[src/rtl/mastermind_round_ctrl.sv]
// Round controller for a Mastermind game: sequences code entry, guess entry,
// the four-step compare engine scoring pass and the win/lose decision.
module mastermind_round_ctrl #(
  parameter int unsigned MAX_GUESSES = 8
) (
  input  logic       clk,
  input  logic       reset,
  input  logic       load,
  input  logic [2:0] red,
  output logic       code_we,
  output logic       guess_we,
  output logic [1:0] digit_sel,
  output logic       clear_score,
  output logic       compare_en,
  output logic [3:0] guess_count,
  output logic [1:0] phase,
  output logic       win,
  output logic       lose
);

  typedef enum logic [2:0] {
    S_CODE,
    S_GUESS,
    S_CLEAR,
    S_SCORE,
    S_EVAL,
    S_DONE
  } state_t;

  localparam logic [3:0] MAX_GC = 4'(MAX_GUESSES);

  state_t     state, state_nxt;
  logic [1:0] dcnt, dcnt_nxt;
  logic [3:0] gc_nxt;
  logic       win_nxt, lose_nxt;
  logic       load_q;
  logic       press;

  // load_q tracks the button every cycle, so a button held through scoring
  // or through reset release never looks like a fresh press.
  assign press = load & ~load_q;

  always_ff @(posedge clk) begin
    if (reset) begin
      state       <= S_CODE;
      dcnt        <= 2'd0;
      guess_count <= 4'd0;
      win         <= 1'b0;
      lose        <= 1'b0;
      load_q      <= 1'b1;
    end else begin
      state       <= state_nxt;
      dcnt        <= dcnt_nxt;
      guess_count <= gc_nxt;
      win         <= win_nxt;
      lose        <= lose_nxt;
      load_q      <= load;
    end
  end

  always_comb begin
    state_nxt   = state;
    dcnt_nxt    = dcnt;
    gc_nxt      = guess_count;
    win_nxt     = win;
    lose_nxt    = lose;
    code_we     = 1'b0;
    guess_we    = 1'b0;
    digit_sel   = 2'd0;
    clear_score = 1'b0;
    compare_en  = 1'b0;
    phase       = 2'd0;
    case (state)
      S_CODE: begin
        phase = 2'd0;
        if (press) begin
          code_we   = 1'b1;
          digit_sel = dcnt;
          dcnt_nxt  = dcnt + 2'd1;
          if (dcnt == 2'd3) state_nxt = S_GUESS;
        end
      end
      S_GUESS: begin
        phase = 2'd1;
        if (press) begin
          guess_we  = 1'b1;
          digit_sel = dcnt;
          dcnt_nxt  = dcnt + 2'd1;
          if (dcnt == 2'd3) state_nxt = S_CLEAR;
        end
      end
      S_CLEAR: begin
        phase       = 2'd2;
        clear_score = 1'b1;
        state_nxt   = S_SCORE;
      end
      S_SCORE: begin
        // dcnt wrapped to 0 on the last guess digit, so it doubles as compare index.
        phase      = 2'd2;
        compare_en = 1'b1;
        digit_sel  = dcnt;
        dcnt_nxt   = dcnt + 2'd1;
        if (dcnt == 2'd3) state_nxt = S_EVAL;
      end
      S_EVAL: begin
        phase    = 2'd2;
        gc_nxt   = guess_count + 4'd1;
        dcnt_nxt = 2'd0;
        if (red == 3'd4) begin
          win_nxt   = 1'b1;
          state_nxt = S_DONE;
        end else if (gc_nxt == MAX_GC) begin
          lose_nxt  = 1'b1;
          state_nxt = S_DONE;
        end else begin
          state_nxt = S_GUESS;
        end
      end
      S_DONE: begin
        phase = 2'd3;
        if (press) begin
          win_nxt   = 1'b0;
          lose_nxt  = 1'b0;
          gc_nxt    = 4'd0;
          dcnt_nxt  = 2'd0;
          state_nxt = S_CODE;
        end
      end
      default: state_nxt = S_CODE;
    endcase
    // Strobes are suppressed while reset is held so an abort is clean immediately.
    if (reset) begin
      code_we     = 1'b0;
      guess_we    = 1'b0;
      digit_sel   = 2'd0;
      clear_score = 1'b0;
      compare_en  = 1'b0;
      phase       = 2'd0;
    end
  end

endmodule
[config.mk]
export PLATFORM = asap7
export DESIGN_NAME = mastermind_round_ctrl
export DESIGN_NICKNAME = d
export VERILOG_FILES = /design/src/rtl/mastermind_round_ctrl.sv
export SDC_FILE = /design/constraint.sdc
export NUM_CORES = 1
export LEC_CHECK = 0
export ABC_AREA = 0
export BUFFER_PORTS_ARGS = -buffer_cell BUFx2_ASAP7_75t_R
export CORE_UTILIZATION = 54
export CORNER = TC
export DETAILED_ROUTE_END_ITERATION = 12
export PLACE_DENSITY = 0.81
export SLEW_MARGIN = 40
export SYNTH_ARGS = -nofsm -noshare
export SYNTH_HDL_FRONTEND = slang
export SYNTH_SLANG_ARGS = --single-unit
[constraint.sdc]
# times in ps, capacitances in fF
create_clock -name clk -period 230 [get_ports clk]
set_input_delay 23 -clock clk [delete_from_list [all_inputs] [get_ports clk]]
set_output_delay 23 -clock clk [all_outputs]
set_load 5 [all_outputs]
==> results by stage, run 1 <==
Synth:
- After synthesis, the largest family of logic cells by area is simple AND/OR/NAND/NOR gates.
- Counting every net in the synthesized netlist gives 103.
- For this run, the number of Yosys warnings is 1.
- The number of storage elements in the synthesis netlist is 12.
- Sequential elements use approximately 30% of the synthesized area.
- After synthesis, the share of flip-flops with an asynchronous set or reset is 0%.
- The synthesized netlist devotes 0% of its cell area to adder and majority cells.
- The compound-cell area share of the yosys netlist is 28.6%.
- The number of distinct library cell variants in the gate-level netlist after synthesis is 30.
- The gate count after technology mapping is just under 100.
- Summing the areas of all and, or, nand and nor instances in the mapped netlist gives 31.3% of the synthesized area.
- The mapped netlist covers around 12 sq um.
- A synthesized cell averages ~0.12 sq um.
- Among all flip-flop cells after synthesis, the most frequent one is DFFHQNx1.
- Of the total synthesized cell area, the portion taken by XOR and XNOR cells is under 10%.

Worst setup path:
- Broken down by cell family, the worst path's largest delay share belongs to flip-flops.
- The worst-case register-to-register setup slack is -4 ps.
- The worst register-to-register path has a depth of 7.
- The critical path required time is 207 ps.
- The endpoint type of the worst setup path is a primary output.
- On the critical path, the stage with the largest delay is an instance of DFFHQNx2.
- The most repeated library cell on the critical path is BUFx6f.
- The arrival time reported for the critical path endpoint is ~220 ps.
- The launching point of the worst reg2reg path is state[0].
- Walking the worst path, the cells encountered are BUFx6f, XOR2x2, AND2x4, BUFx6f.
- The critical path class is flip-flop to primary output.
- The endpoint of the lowest-slack register-to-register path is dcnt[1].
- The number of buffers and inverters on the critical path is 2.
- The worst setup path is launched from a flip-flop.
- The maximum fanout along the worst path is 4.
- The largest single stage delay on the critical path is 77 ps.

Global routing:
- Global routing consumed, over all layers together, 7.66% of the routing resources.
- The via count of the first global-routing pass is approximately 1000.
- Summed over all layers, the global routing overflow is 0.
- Entering global routing, the biggest net connects 14 pins.
- The first global-routing pass estimated 416 microns of wire.

Floorplan:
- The number of rows in the core area is 17.
- The initial utilization of the core area, before any placement, comes to a little under three fifths.
- The die boundary height is about 6.7 microns.
- The floorplan step defined a die boundary enclosing roughly 45 sq um.
- The core area is roughly 21 sq um.
- During I/O placement, the number of pins put on the boundary was 20.
- The die is ~6.7 microns wide.

Placed design:
- Buffers placed on the I/O ports in this run total 19.
- At the end of routability-driven placement, the weighted congestion stood at 0.491.
- The total cell area at the placement stage is ~14 sq um.
- The estimated wirelength of the detail-placed design is 171 microns.

Detailed routing:
- The M2 routed wirelength after detailed routing is between 100 and 150 microns.
- The detailed router placed around 1100 vias in this run.
- The count of nets left with antenna violations once routing finished came out at 0.
- The first-pass iteration count of the detailed router is 2.
- The wire length on M3 is between 100 and 150 microns.
- The wire length after detailed routing is around 280 microns.
- The detailed-route vias per instance is between 6 and 7.
- After detailed routing, the average wire length per cell comes to 1.59 microns.
- In the detailed route, the total length drawn on M4 is between 20 and 30 microns.
- After detailed routing, the number of remaining DRC violations is 0.
- The violation count after the first detailed-route iteration is 19.

CTS:
- The clock tree from TritonCTS is built.
- The number of buffers between clock root and the deepest sink is 2.
- The later-pin clock latency in the skew report is approximately 43 ps.
- In this run the number of H-tree levels came out at 1.
- The tree is rooted in a BUFx2.
- After clock tree synthesis, the clock-pin slew on the worst setup and hold paths is 27 ps.
- The number of clock buffers added by TritonCTS is 3.
- Clock tree synthesis found a total of 12 sinks.

Flow run:
- The reported max-cap violation count is 0.

Outcome:
- The checks that failed: setup timing.
- The run finished, with violations left.

Power and ir drop:
- The cell leakage power is 21.3 nW.
- Total power for the finished layout comes to around 0.12 mW.
- The power per standard cell area is roughly 7000 mW/mm^2.
- The largest voltage drop on the vdd net is around 0.0026 V.

STA:
- The total of endpoints with negative setup slack in the final report is 9.
- After layout, the minimum clock period comes to 243 ps.
- The worst path uses 106% of the clock period.
- The headroom to the max-slew limit is about three quarters.
- The number of slew-limit violations in the final report is 0.
- The peak clock frequency supported by timing is about 4100 MHz.
- For the pin with the worst max-slew slack, the measured transition is slightly below 80 ps.
- The sum of negative setup slack is -65.6 ps.
- The number of endpoints with negative hold slack in the final report is 0.
- The worst setup slack after layout is -12.9 ps.
- Setup repair after global routing could not meet its margin everywhere.
- The clock arrives with around 3.7 ps of skew.

Finish:
- The post-layout net count is between 100 and 150.
- The relative area change from synthesis to final layout is 45.3%.
- The fraction of final layout cells with drive strength greater than 1 is between 50% and 60%.
- Fill cells in the final layout number 102.
- After routing the design area is 17.3 sq um.
- The number of diodes is 0.

Worst hold path:
- The end point of the most critical hold path is state[0].
- In this run the worst hold path is classified as input port to flip-flop.
- The startpoint identified for the worst hold timing path is reset.
- Along the worst hold path, the cell count comes to 3.
[per-stage QoR]
| step | setup slack, ps | instances | hold slack [ps] | util, % |
|---|---|---|---|---|
| floorplan | -4.32 | 97 | 17.7 | - |
| global placement | 13.1 | 152 | 40.5 | 67.2 |
| detailed placement | 10.4 | 152 | 40.7 | 67.2 |
| CTS | -8.84 | 169 | 5.58 | 77.6 |
| global route | -19.4 | 176 | 4.37 | 81.0 |
| finish | -12.9 | 176 | 5.06 | 81.0 |
[power breakdown]
group	internal [mW]	switching [mW]
clock	0.0213	0.0235
sequential	0.0619	0.000377
combinational	0.00621	0.00715
[worst min-delay path, delay by kind of cell]
kind,cells,cell delay [ps]
buf+inv,2,33
compound gates,1,9
[layout by cell type (no fill, tap or decap), types with 2 or more instances in the layout]
| master | Yosys | layout |
|---|---|---|
| AND2x2 | 6 | 5 |
| AO21x1 | 6 | 6 |
| NOR2x1 | 9 | 8 |
| NOR2x2 | 1 | 2 |
| NAND2x1 | 3 | 3 |
| AND3x1 | 4 | 4 |
| OA211x2 | 5 | 5 |
| OA21x2 | 8 | 8 |
| OR2x2 | 3 | 3 |
| INVx4 | 0 | 2 |
| INVx1 | 9 | 9 |
| DFFHQNx1 | 12 | 11 |
| BUFx6f | 1 | 8 |
| BUFx2 | 0 | 16 |
| AND3x4 | 1 | 2 |
| OAI21x1 | 3 | 3 |
| OR3x1 | 4 | 4 |
| AOI21x1 | 6 | 6 |
| BUFx3 | 2 | 24 |
[layer usage]
| metal | part of all wire [%] | GRT usage (%) | up-vias |
|---|---|---|---|
| M1 | - | - | 424 |
| M2 | 36 | 16.7 | 578 |
| M3 | 48 | 13.9 | 78 |
| M4 | 9.3 | 2.53 | 18 |
| M5 | 5.7 | 4.78 | 0 |
| M6 | 0 | 0 | 0 |
| M7 | 0 | 0 | - |
[flip-flops by register name, indices dropped and copies added (netlist names)]
| register | cells |
|---|---|
| guess_count | 4 |
| state | 3 |
| dcnt | 2 |
| load_q | 1 |
| lose | 1 |
| win | 1 |
[final cells by class]
class | count | area [sq um] | area share [%]
clock buffer | 4 | 0.335 | 1.94
inverter | 11 | 0.569 | 3.29
multi-input combinational | 70 | 7.64 | 44.3
sequential | 12 | 3.51 | 20.4
tap | 34 | 0.991 | 5.74
timing repair buffer | 45 | 4.21 | 24.4
[cell usage after synthesis, types with 2 or more instances]
cell	number	area share, %
OR2x2	3	2.2
BUFx3	2	1.5
OAI21x1	3	2.9
AOI21x1	6	5.9
INVx1	9	3.3
OR3x1	4	2.9
AO21x1	6	4.4
NOR2x1	9	6.6
OA211x2	5	4.9
OA21x2	8	6.9
AND2x2	6	4.4
DFFHQNx1	12	29
NAND2x1	3	2.2
AND4x1	2	1.7
AND3x1	4	2.9
[kinds of logic (layout without fill, tap and decap cells)]
group,after synthesis,in the layout
DFF,12,12
xor gates and xnor gates,1,1
AOI/OAI and AO/OA,31,31
buffers and inverters,15,60
and+or+nand+nor,38,38
[what timing repair did]
item                                    CTS  global route
endpoints found under the setup margin    7            13
gates resized for setup                  22             3
setup buffers                            12             7
pin swaps                                 4            11
hold buffers                              1             0
hold endpoints to repair                  2             0
[worst max path at each step]
| stage | start | to | slack [ps] | cells past startpoint |
|---|---|---|---|---|
| global placement | state[0] | digit_sel[1] | 13 | 6 |
| finish | state[1] | phase[1] | -13 | 4 |
| detailed placement | state[0] | digit_sel[1] | 10 | 6 |
| CTS | state[1] | phase[1] | -9 | 4 |
| floorplan | state[1] | digit_sel[0] | -4 | 5 |
| global route | state[0] | digit_sel[1] | -19 | 6 |
(Power assumes the default switching activity.)
==> inputs of run 2 (changes only) <==
--- a/config.mk
+++ b/config.mk
@@ -10,7 +10,7 @@
 export CORE_UTILIZATION = 54
 export CORNER = TC
 export DETAILED_ROUTE_END_ITERATION = 12
-export PLACE_DENSITY = 0.81
+export PLACE_DENSITY = 0.82
 export SLEW_MARGIN = 40
 export SYNTH_ARGS = -nofsm -noshare
 export SYNTH_HDL_FRONTEND = slang
==> constraint.sdc (replaced) <==
# times in ps, capacitances in fF
create_clock -name clk -period 230 [get_ports clk]
set_input_delay 69 -clock clk [delete_from_list [all_inputs] [get_ports clk]]
set_output_delay 69 -clock clk [all_outputs]
set_load 5 [all_outputs]
==> run 2 against run 1 <==
Effect of this change:
- the run still ends with setup timing unresolved
- non-clock buffer count increased by 2
- wire length fell by 1.4%
- final cell count rose by 1.1%
- sequential cell count unchanged
==> results by stage, run 2 (synthesis results as in run 1) <==
STA:
- The worst path uses 126% of the clock period.
- Hold is met by 54.7 ps.
- The number of endpoints with negative hold slack in the final report is 0.
- The worst pin sits at a relative slew slack of 81.7%.
- The setup skew after layout is just over 3 ps.
- The number of slew-limit violations in the final report came to 0.
- The shortest clock period the worst path allows after layout is ~290 ps.
- The worst setup slack after layout is -59.3 ps.
- The slew of the pin with the lowest slew margin is between 50 and 60 ps.
- The total of endpoints with negative setup slack in the final report is 17.
- Setup repair after global routing could not meet its margin everywhere.
- Based on the critical path, the design can be clocked at up to ~3500 MHz.

Worst setup path:
- In this run the critical register-to-register path is captured at dcnt[1].
- STA classifies the critical path endpoint as a primary output.
- The worst-case register-to-register setup slack is -27 ps.
- The arrival time reported for the critical path endpoint is around 220 ps.
- In this run the worst setup path begins at load_q.
- The number of cells on the worst reg-to-reg path is 8.
- For this run, the slowest stage of the critical path takes 57 ps.
- The worst register-to-register path begins at state[0].
- The maximum fanout along the worst path is 2.
- The critical path required time is 161 ps.
- The critical path class is flip-flop to primary output.
- The most repeated library cell on the critical path is NOR2x2.
- The endpoint of the most critical setup path is digit_sel[0].
- The critical path goes through AND2x2, AND4x2, NOR2x2, NOR2x2, BUFx6f.
- The nature of the critical path startpoint is a flip-flop.
- For this design, the slowest cell found on the critical path is DFFHQNx1.

Floorplan:
- The die is 6.69 microns tall.
- The starting utilization of the core area is between 50% and 60%.
- The core region is approximately 21 sq um.
- The die outline area is about 45 sq um.
- The number of rows in the core area is 17.
- The die width is around 6.7 microns.
- The top-level I/O count is 20.

Finish:
- The finished layout holds about 180 standard cells, fillers aside.
- The top cell types in the final layout, fill and taps aside, are BUFx3 (21), BUFx2 (14), BUFx6f (13).
- For this run, the share of the core covered by cells in the final layout is around 85%.
- The number of antenna diodes in the final layout is 0.
- The fill cell total of the finished layout is 75.
- Once layout is done, the placed cells without fillers occupy 18.1 sq um.
- The largest registers in the layout are guess_count: 4 flops, state: 3 flops, dcnt: 2 flops.
- Compared with the post-synthesis result, the final layout area differs by 52.6%.
- The most common cell after layout, fill and taps aside is BUFx3.
- The register with the most flip-flops in the layout has 4 of them.
- The register ranked first by flip-flop count is guess_count.
- Of the cells placed in the final design, the portion with a size suffix greater than 1 is between 60% and 70%.
- For this run, the post-layout net count is around 150.

CTS:
- The number of buffers inserted by hold repair at cts is 0.
- The number of clock buffers added by TritonCTS is 3.
- The later-pin clock latency in the skew report is 42 ps.
- The clock-pin slew on the worst setup and hold paths is about 24 ps.
- TritonCTS built the clock tree.
- The longest clock path from root to sink contains 2 buffers.
- The clock root buffer master is BUFx2.
- In this run the number of H-tree levels came out at 1.
- The clock sink total is 12.

Power and ir drop:
- The power per standard cell area is 6650 mW/mm^2.
- VDD sags by at most 0.00369 V.
- Summed over all cells, the static leakage comes to ~24 nW.

Outcome:
- The flow ran to the end, but the final reports show violations.
- The final reports fail on setup timing.

Worst hold path:
- The class of the worst hold path is input port to flip-flop.
- Counting instances, the worst hold path has a depth of 3.

Placed design:
- The estimated wirelength of the detail-placed design is between 150 and 200 microns.
- The number of buffers added on ports is 19.
- The total cell area at the placement stage is between 15 and 20 sq um.
- The setup slack at placement is -45.6 ps.
- Routability-driven placement finished with a final weighted congestion of about 0.5.
- Including well taps, the total number of placed cells is ~160.

Detailed routing:
- After detailed routing, the number of remaining DRC violations is 0.
- The first-pass iteration count of the detailed router is 2.
- The detailed-route vias per instance is ~5.9.
- After detailed routing, the wire length on M2 is ~100 microns.
- After detailed routing, the M3 layer carries ~150 microns of wire.
- The remaining antenna violation count is 0.
- Wires add up to ~280 microns.
- In this run, the number of DRC markers left after iteration 0 of detailed routing was 16.
- The M4 layer wire length in the routed design is roughly 18 microns.
- The average detailed-routed wire length per instance is between 1.5 and 2 microns.
- The routed layout has around 1000 vias.

Global routing:
- The remaining global-route overflow is 0.
- The first-pass GRT wire length is 445 microns.
- The total global-route track usage is under 10%.
- The maximum number of pins on one net before global-route repair is 13.
- The via count of the first global-routing pass was roughly 1000.

Flow run:
- The reported max-cap violation count is 0.
run 2: cell count changes in the layout (fill, tap and decap cells not counted), sizes merged:
| cell | change |
|---|---|
| BUF | +2 |
run 2: worst min-delay path by stage:
stage	from	endpoint	slack (ps)
floorplan	reset	state[0]	64
finish	reset	state[0]	55
CTS	reset	state[0]	55
global route	reset	state[0]	54
detailed placement	lose	lose	68
global placement	win	win	68
run 2: metal layers:
metal	global-route usage, %	up-vias	share of wire, %
M3	19.2	35	53
M5	4.18	0	4.0
M6	0	0	0
M7	0	-	0
M2	13.9	576	36
M4	2.62	8	6.5
M1	-	429	-
run 2: cell type report:
cell class	count	area [sq um]	area share, %
multi-input cells	70	7.81	43.1
repair buffers	47	4.91	27.1
flip-flops and latches	12	3.51	19.4
well taps	34	0.991	5.47
inverters	11	0.569	3.14
clock buffers	4	0.335	1.85
run 2: critical path, delay by kind of cell (launching register included):
family | cells | cell delay (ps)
simple gates | 4 | 99
flops | 1 | 57
buf+inv | 1 | 21
run 2: repair_timing:
action / CTS / global route
setup buffers: 8 / 4
pin swaps: 10 / 7
setup endpoints to repair: 11 / 15
resized for setup: 34 / 5
run 2: stage by stage:
stage / TNS (ps) / total power, mW
floorplan: -57.2 / 0.0728
global placement: -202 / 0.0785
detailed placement: -212 / 0.0787
CTS: -382 / 0.120
global route: -604 / 0.124
finish: -503 / 0.121
run 2: report_power, final:
part / leakage, nW / internal [mW] / switching (mW) / total [mW]
registers: 2.69 / 0.0620 / 0.000807 / 0.0628
clock network: 0.341 / 0.0213 / 0.0220 / 0.0433
logic: 20.6 / 0.00738 / 0.00712 / 0.0145
total: 23.6 / 0.0906 / 0.0299 / 0.121
==> inputs of run 3 (changes only) <==
--- a/config.mk
+++ b/config.mk
@@ -5,9 +5,9 @@
 export SDC_FILE = /design/constraint.sdc
 export NUM_CORES = 1
 export LEC_CHECK = 0
-export ABC_AREA = 0
+export ABC_AREA = 1
 export BUFFER_PORTS_ARGS = -buffer_cell BUFx2_ASAP7_75t_R
-export CORE_UTILIZATION = 54
+export CORE_UTILIZATION = 55
 export CORNER = TC
 export DETAILED_ROUTE_END_ITERATION = 12
 export PLACE_DENSITY = 0.82
==> run 3 against run 2 <==
Effect of this change:
- the flow still finishes with violations (setup timing)
- clock skew is 0.52 ps lower
- combinational power grew 14%
- synthesized cell count up 19%
- worst hold slack lost 1.6 ps
- sequential share of layout area is 2.4 points lower
- non-clock buffer count is 9 higher
- critical path depth rose by 1
- largest cell class unchanged
- fmax is 1.2% lower
- highest routed layer unchanged
- final area grew 13%
- register-to-register slack improved by 17 ps
- power fell by 6.3%
- worst setup slack worse by 3.5 ps
==> results by stage, run 3 <==
Outcome:
- The flow ran to the end, but the final reports show violations.
- The checks that failed: setup timing.

Flow run:
- Across the run, the number of max-cap violations was 0.

Placed design:
- After detailed placement, the design holds a cell count of 190.
- The wire-length estimate of the detail-placed layout is 227 microns.
- At the end of routability-driven placement, the weighted congestion stood at just over 0.5.
- Summing all placed instances gives a cell area of ~18 sq um.
- The count of buffers added on input and output ports is 19.

Detailed routing:
- The vias after detailed routing is 1234.
- The DRC violation count after routing is 0.
- The wire length after detailed routing is approximately 350 microns.
- The average detailed-routed wire length per instance is between 1.5 and 2 microns.
- The first routing iteration left 18 violations.
- The first-pass iteration count of the detailed router is 2.
- The detailed-route vias per instance is about 6.
- The detail route stage leaves a number of antenna-violating nets equal to 0.

CTS:
- The H-tree level count is 1.
- The clock root buffer master is BUFx2.
- Buffers inserted to repair hold after CTS numbered 0.
- The number of buffers created by CTS is 3.
- The number of buffers between clock root and the deepest sink is 2.
- The clock-pin slew on the worst setup and hold paths is 22 ps.
- TritonCTS built the clock tree.
- The later pin in the worst-skew pair is clocked with a latency of between 40 and 50 ps.
- The clock sink total is 12.

Floorplan:
- The initialized floorplan defines 18 standard-cell rows.
- For this design the top-level I/O count stands at 20.
- From left edge to right edge, the die measures ~7 microns.
- The die boundary height is around 7.0 microns.
- For this configuration, the core starts out at a cell density of around 57%.
- The floorplan step defined a die boundary enclosing approximately 50 sq um.
- The core region is 24.1 sq um.

Finish:
- The number of diodes is 0.
- The finished cells cover 20.6 sq um.
- Counting flops per register, the top entry is guess_count.
- Compared with the post-synthesis result, the final layout area differs by 49.2%.
- Leaving out fill and tap cells, the most frequent cell in the layout is BUFx3.
- The post-route netlist has 48.8% of its cells at a drive strength greater than 1.
- The finished layout holds 206 standard cells, fillers aside.
- Across the whole layout, storage elements account for 3.50 sq um.
- The flip-flop count of the largest register after layout is 4.
- The core occupancy in the finished layout is approximately 85%.
- The library cells used most frequently in the layout, excluding fill and tap cells, are BUFx3 (31), INVx1 (15), AOI21x1 (15).
- The layout has 94 filler cells.
- In the final layout, the registers with the most flip-flops are guess_count: 4 flops, state: 3 flops, dcnt: 2 flops.
- The post-layout net count is between 150 and 200.
- The area taken by multi-input logic gates is roughly 9.3 sq um.

Worst setup path:
- The worst setup path is launched from a flip-flop.
- Traced cell by cell, the critical path runs through BUFx6f, INVx6, NAND2x2, NOR2x2, AND3x4, BUFx6f.
- The cell with the largest stage delay on the worst path is DFFHQNx1.
- The largest single stage delay on the critical path is approximately 74 ps.
- The maximum fanout along the worst path is 3.
- The number of buffer and inverter instances along the worst setup path is 3.
- In this design, the critical path's most frequently occurring cell is BUFx6f.
- The critical path class is flip-flop to primary output.
- Grouping stages by cell kind, the critical path spends the most delay in flip-flops.
- For the worst setup path, the data required time is approximately 160 ps.
- For the worst setup path, the data arrival time is 224 ps.
- The endpoint type of the worst setup path is a primary output.

Synth:
- A synthesized cell averages 0.120 sq um.
- For this run, the number of Yosys warnings is 1.
- After synthesis, the share of flip-flops with an asynchronous set or reset is 0%.
- The post-synthesis cell area is about 14 sq um.
- Summed over all instances, the cell type with the most area after synthesis is DFFHQNx1.
- The number of storage elements in the synthesis netlist is 12.
- The sequential-to-total area share from yosys stat is ~25%.
- The share of Yosys cell area claimed by the top area cell type is between 20% and 30%.
- The most instantiated library cell after synthesis is INVx1.
- In this run, distinct cell masters in the synthesized netlist total 26.
- The commonest cells after synthesis are INVx1 (17), AOI21x1 (15), NOR2x1 (15).
- By area the synthesized netlist is led by DFFHQNx1 (25%), AOI21x1 (13%), NOR2x1 (9.5%).
- The number of nets in the synthesized netlist is roughly 120.
- The gate count after technology mapping is roughly 120.
- For this run, the leading register cell type out of synthesis is DFFHQNx1.

Global routing:
- The via count of the first global-routing pass is between 1000 and 1500.
- For this run the aggregate overflow at the end of global routing stands at 0.
- The first-pass GRT wire length is between 500 and 600 microns.
- Global routing used roughly 8.8% of the available tracks.
- The maximum number of pins on one net before global-route repair is 10.

Power and ir drop:
- The analysis attributes to cell leakage a power of 25.7 nW.
- The power per standard cell area is between 5000 and 6000 mW/mm^2.
- Overall power consumption after layout is estimated at between 0.1 and 0.15 mW.
- The largest voltage drop on the vdd net is about 0.0032 V.

STA:
- In this run the tightest slew margin relative to its limit is approximately 72%.
- For the pin with the worst max-slew slack, the measured transition is just under 90 ps.
- The ratio of final minimum period to clock period is 127%.
- The number of slew-limit violations in the final report came to 0.
- The worst setup slack after layout is -62.8 ps.
- The number of endpoints with negative hold slack in the final report is 0.
- Clock skew on the completed layout was measured at 2.53 ps.
- Setup repair after global routing could not meet its margin everywhere.
- The tightest hold margin is roughly 53 ps.
- The shortest clock period the worst path allows after layout is between 200 and 300 ps.
- The peak clock frequency supported by timing is 3410 MHz.
- Setup violations remaining at the end of the flow were counted as 17.

Worst hold path:
- The class of the worst hold path is flip-flop to flip-flop.
-- run 3: cell types whose count changed in the layout (fill, tap and decap cells not counted), sizes merged, moves of 3 or more --
cell   change
NAND2     +13
NOR2       +6
OAI21      +3
BUF        +8
OA21       -8
OR3        -4
INV        +9
NAND3      +3
OA211      -5
AOI21      +9
-- run 3: cell families (layout without fill, tap and decap cells) --
| group | Yosys count | after routing | share of synthesized area [%] |
|---|---|---|---|
| compound gates | 28 | 28 | 22.6 |
| xor+xnor | 1 | 1 | 1.16 |
| buf+inv | 24 | 79 | 12.2 |
| flops | 12 | 12 | 25.4 |
| simple gates | 50 | 50 | 38.7 |
-- run 3: path summary, 6_finish.rpt --
path | from | to | slack [ps] | cells after the start
worst max register to register | state[0] | guess_count[1] | -10 | 7
worst min register to register | win | win | 53 | 1
worst min-delay path | win | win | 53 | 1
worst max-delay path | state[0] | guess_we | -63 | 6
-- run 3: cell type report --
class	count	share of cell area [%]
Multi-Input combinational cell	79	45.0
Timing Repair Buffer	56	26.9
Sequential cell	12	17.0
Tap cell	36	5.10
Inverter	20	4.96
Clock buffer	3	1.06
-- run 3: repair_timing --
action                                  CTS  global route
endpoints found under the setup margin    9            18
resized for setup                        21             6
pin swaps                                 7            12
setup buffers                             8             6
-- run 3: report_power, final --
group	switching (mW)	internal [mW]
clock network	0.0202	0.0135
registers	0.000715	0.0621
logic	0.00878	0.00766
total	0.0297	0.0833
-- run 3: per-layer routing --
layer  share of wire [%]  track usage, %  wire length (microns)  vias up
M7                     0               0                      0        -
M6                     0               0                      0        0
M5                   4.9            4.48                     17        0
M4                   7.4            2.53                     26       18
M3                    52            18.6                    181       77
M2                    35            17.1                    124      666
M1                     -               -                      -      473
-- run 3: through the flow --
step	setup TNS, ps	setup WS [ps]
after global routing	-633	-69.0
after detailed placement	-198	-30.1
final	-533	-62.8
after global placement	-158	-26.6
after floorplan	-13.7	-6.43
after CTS	-461	-59.4
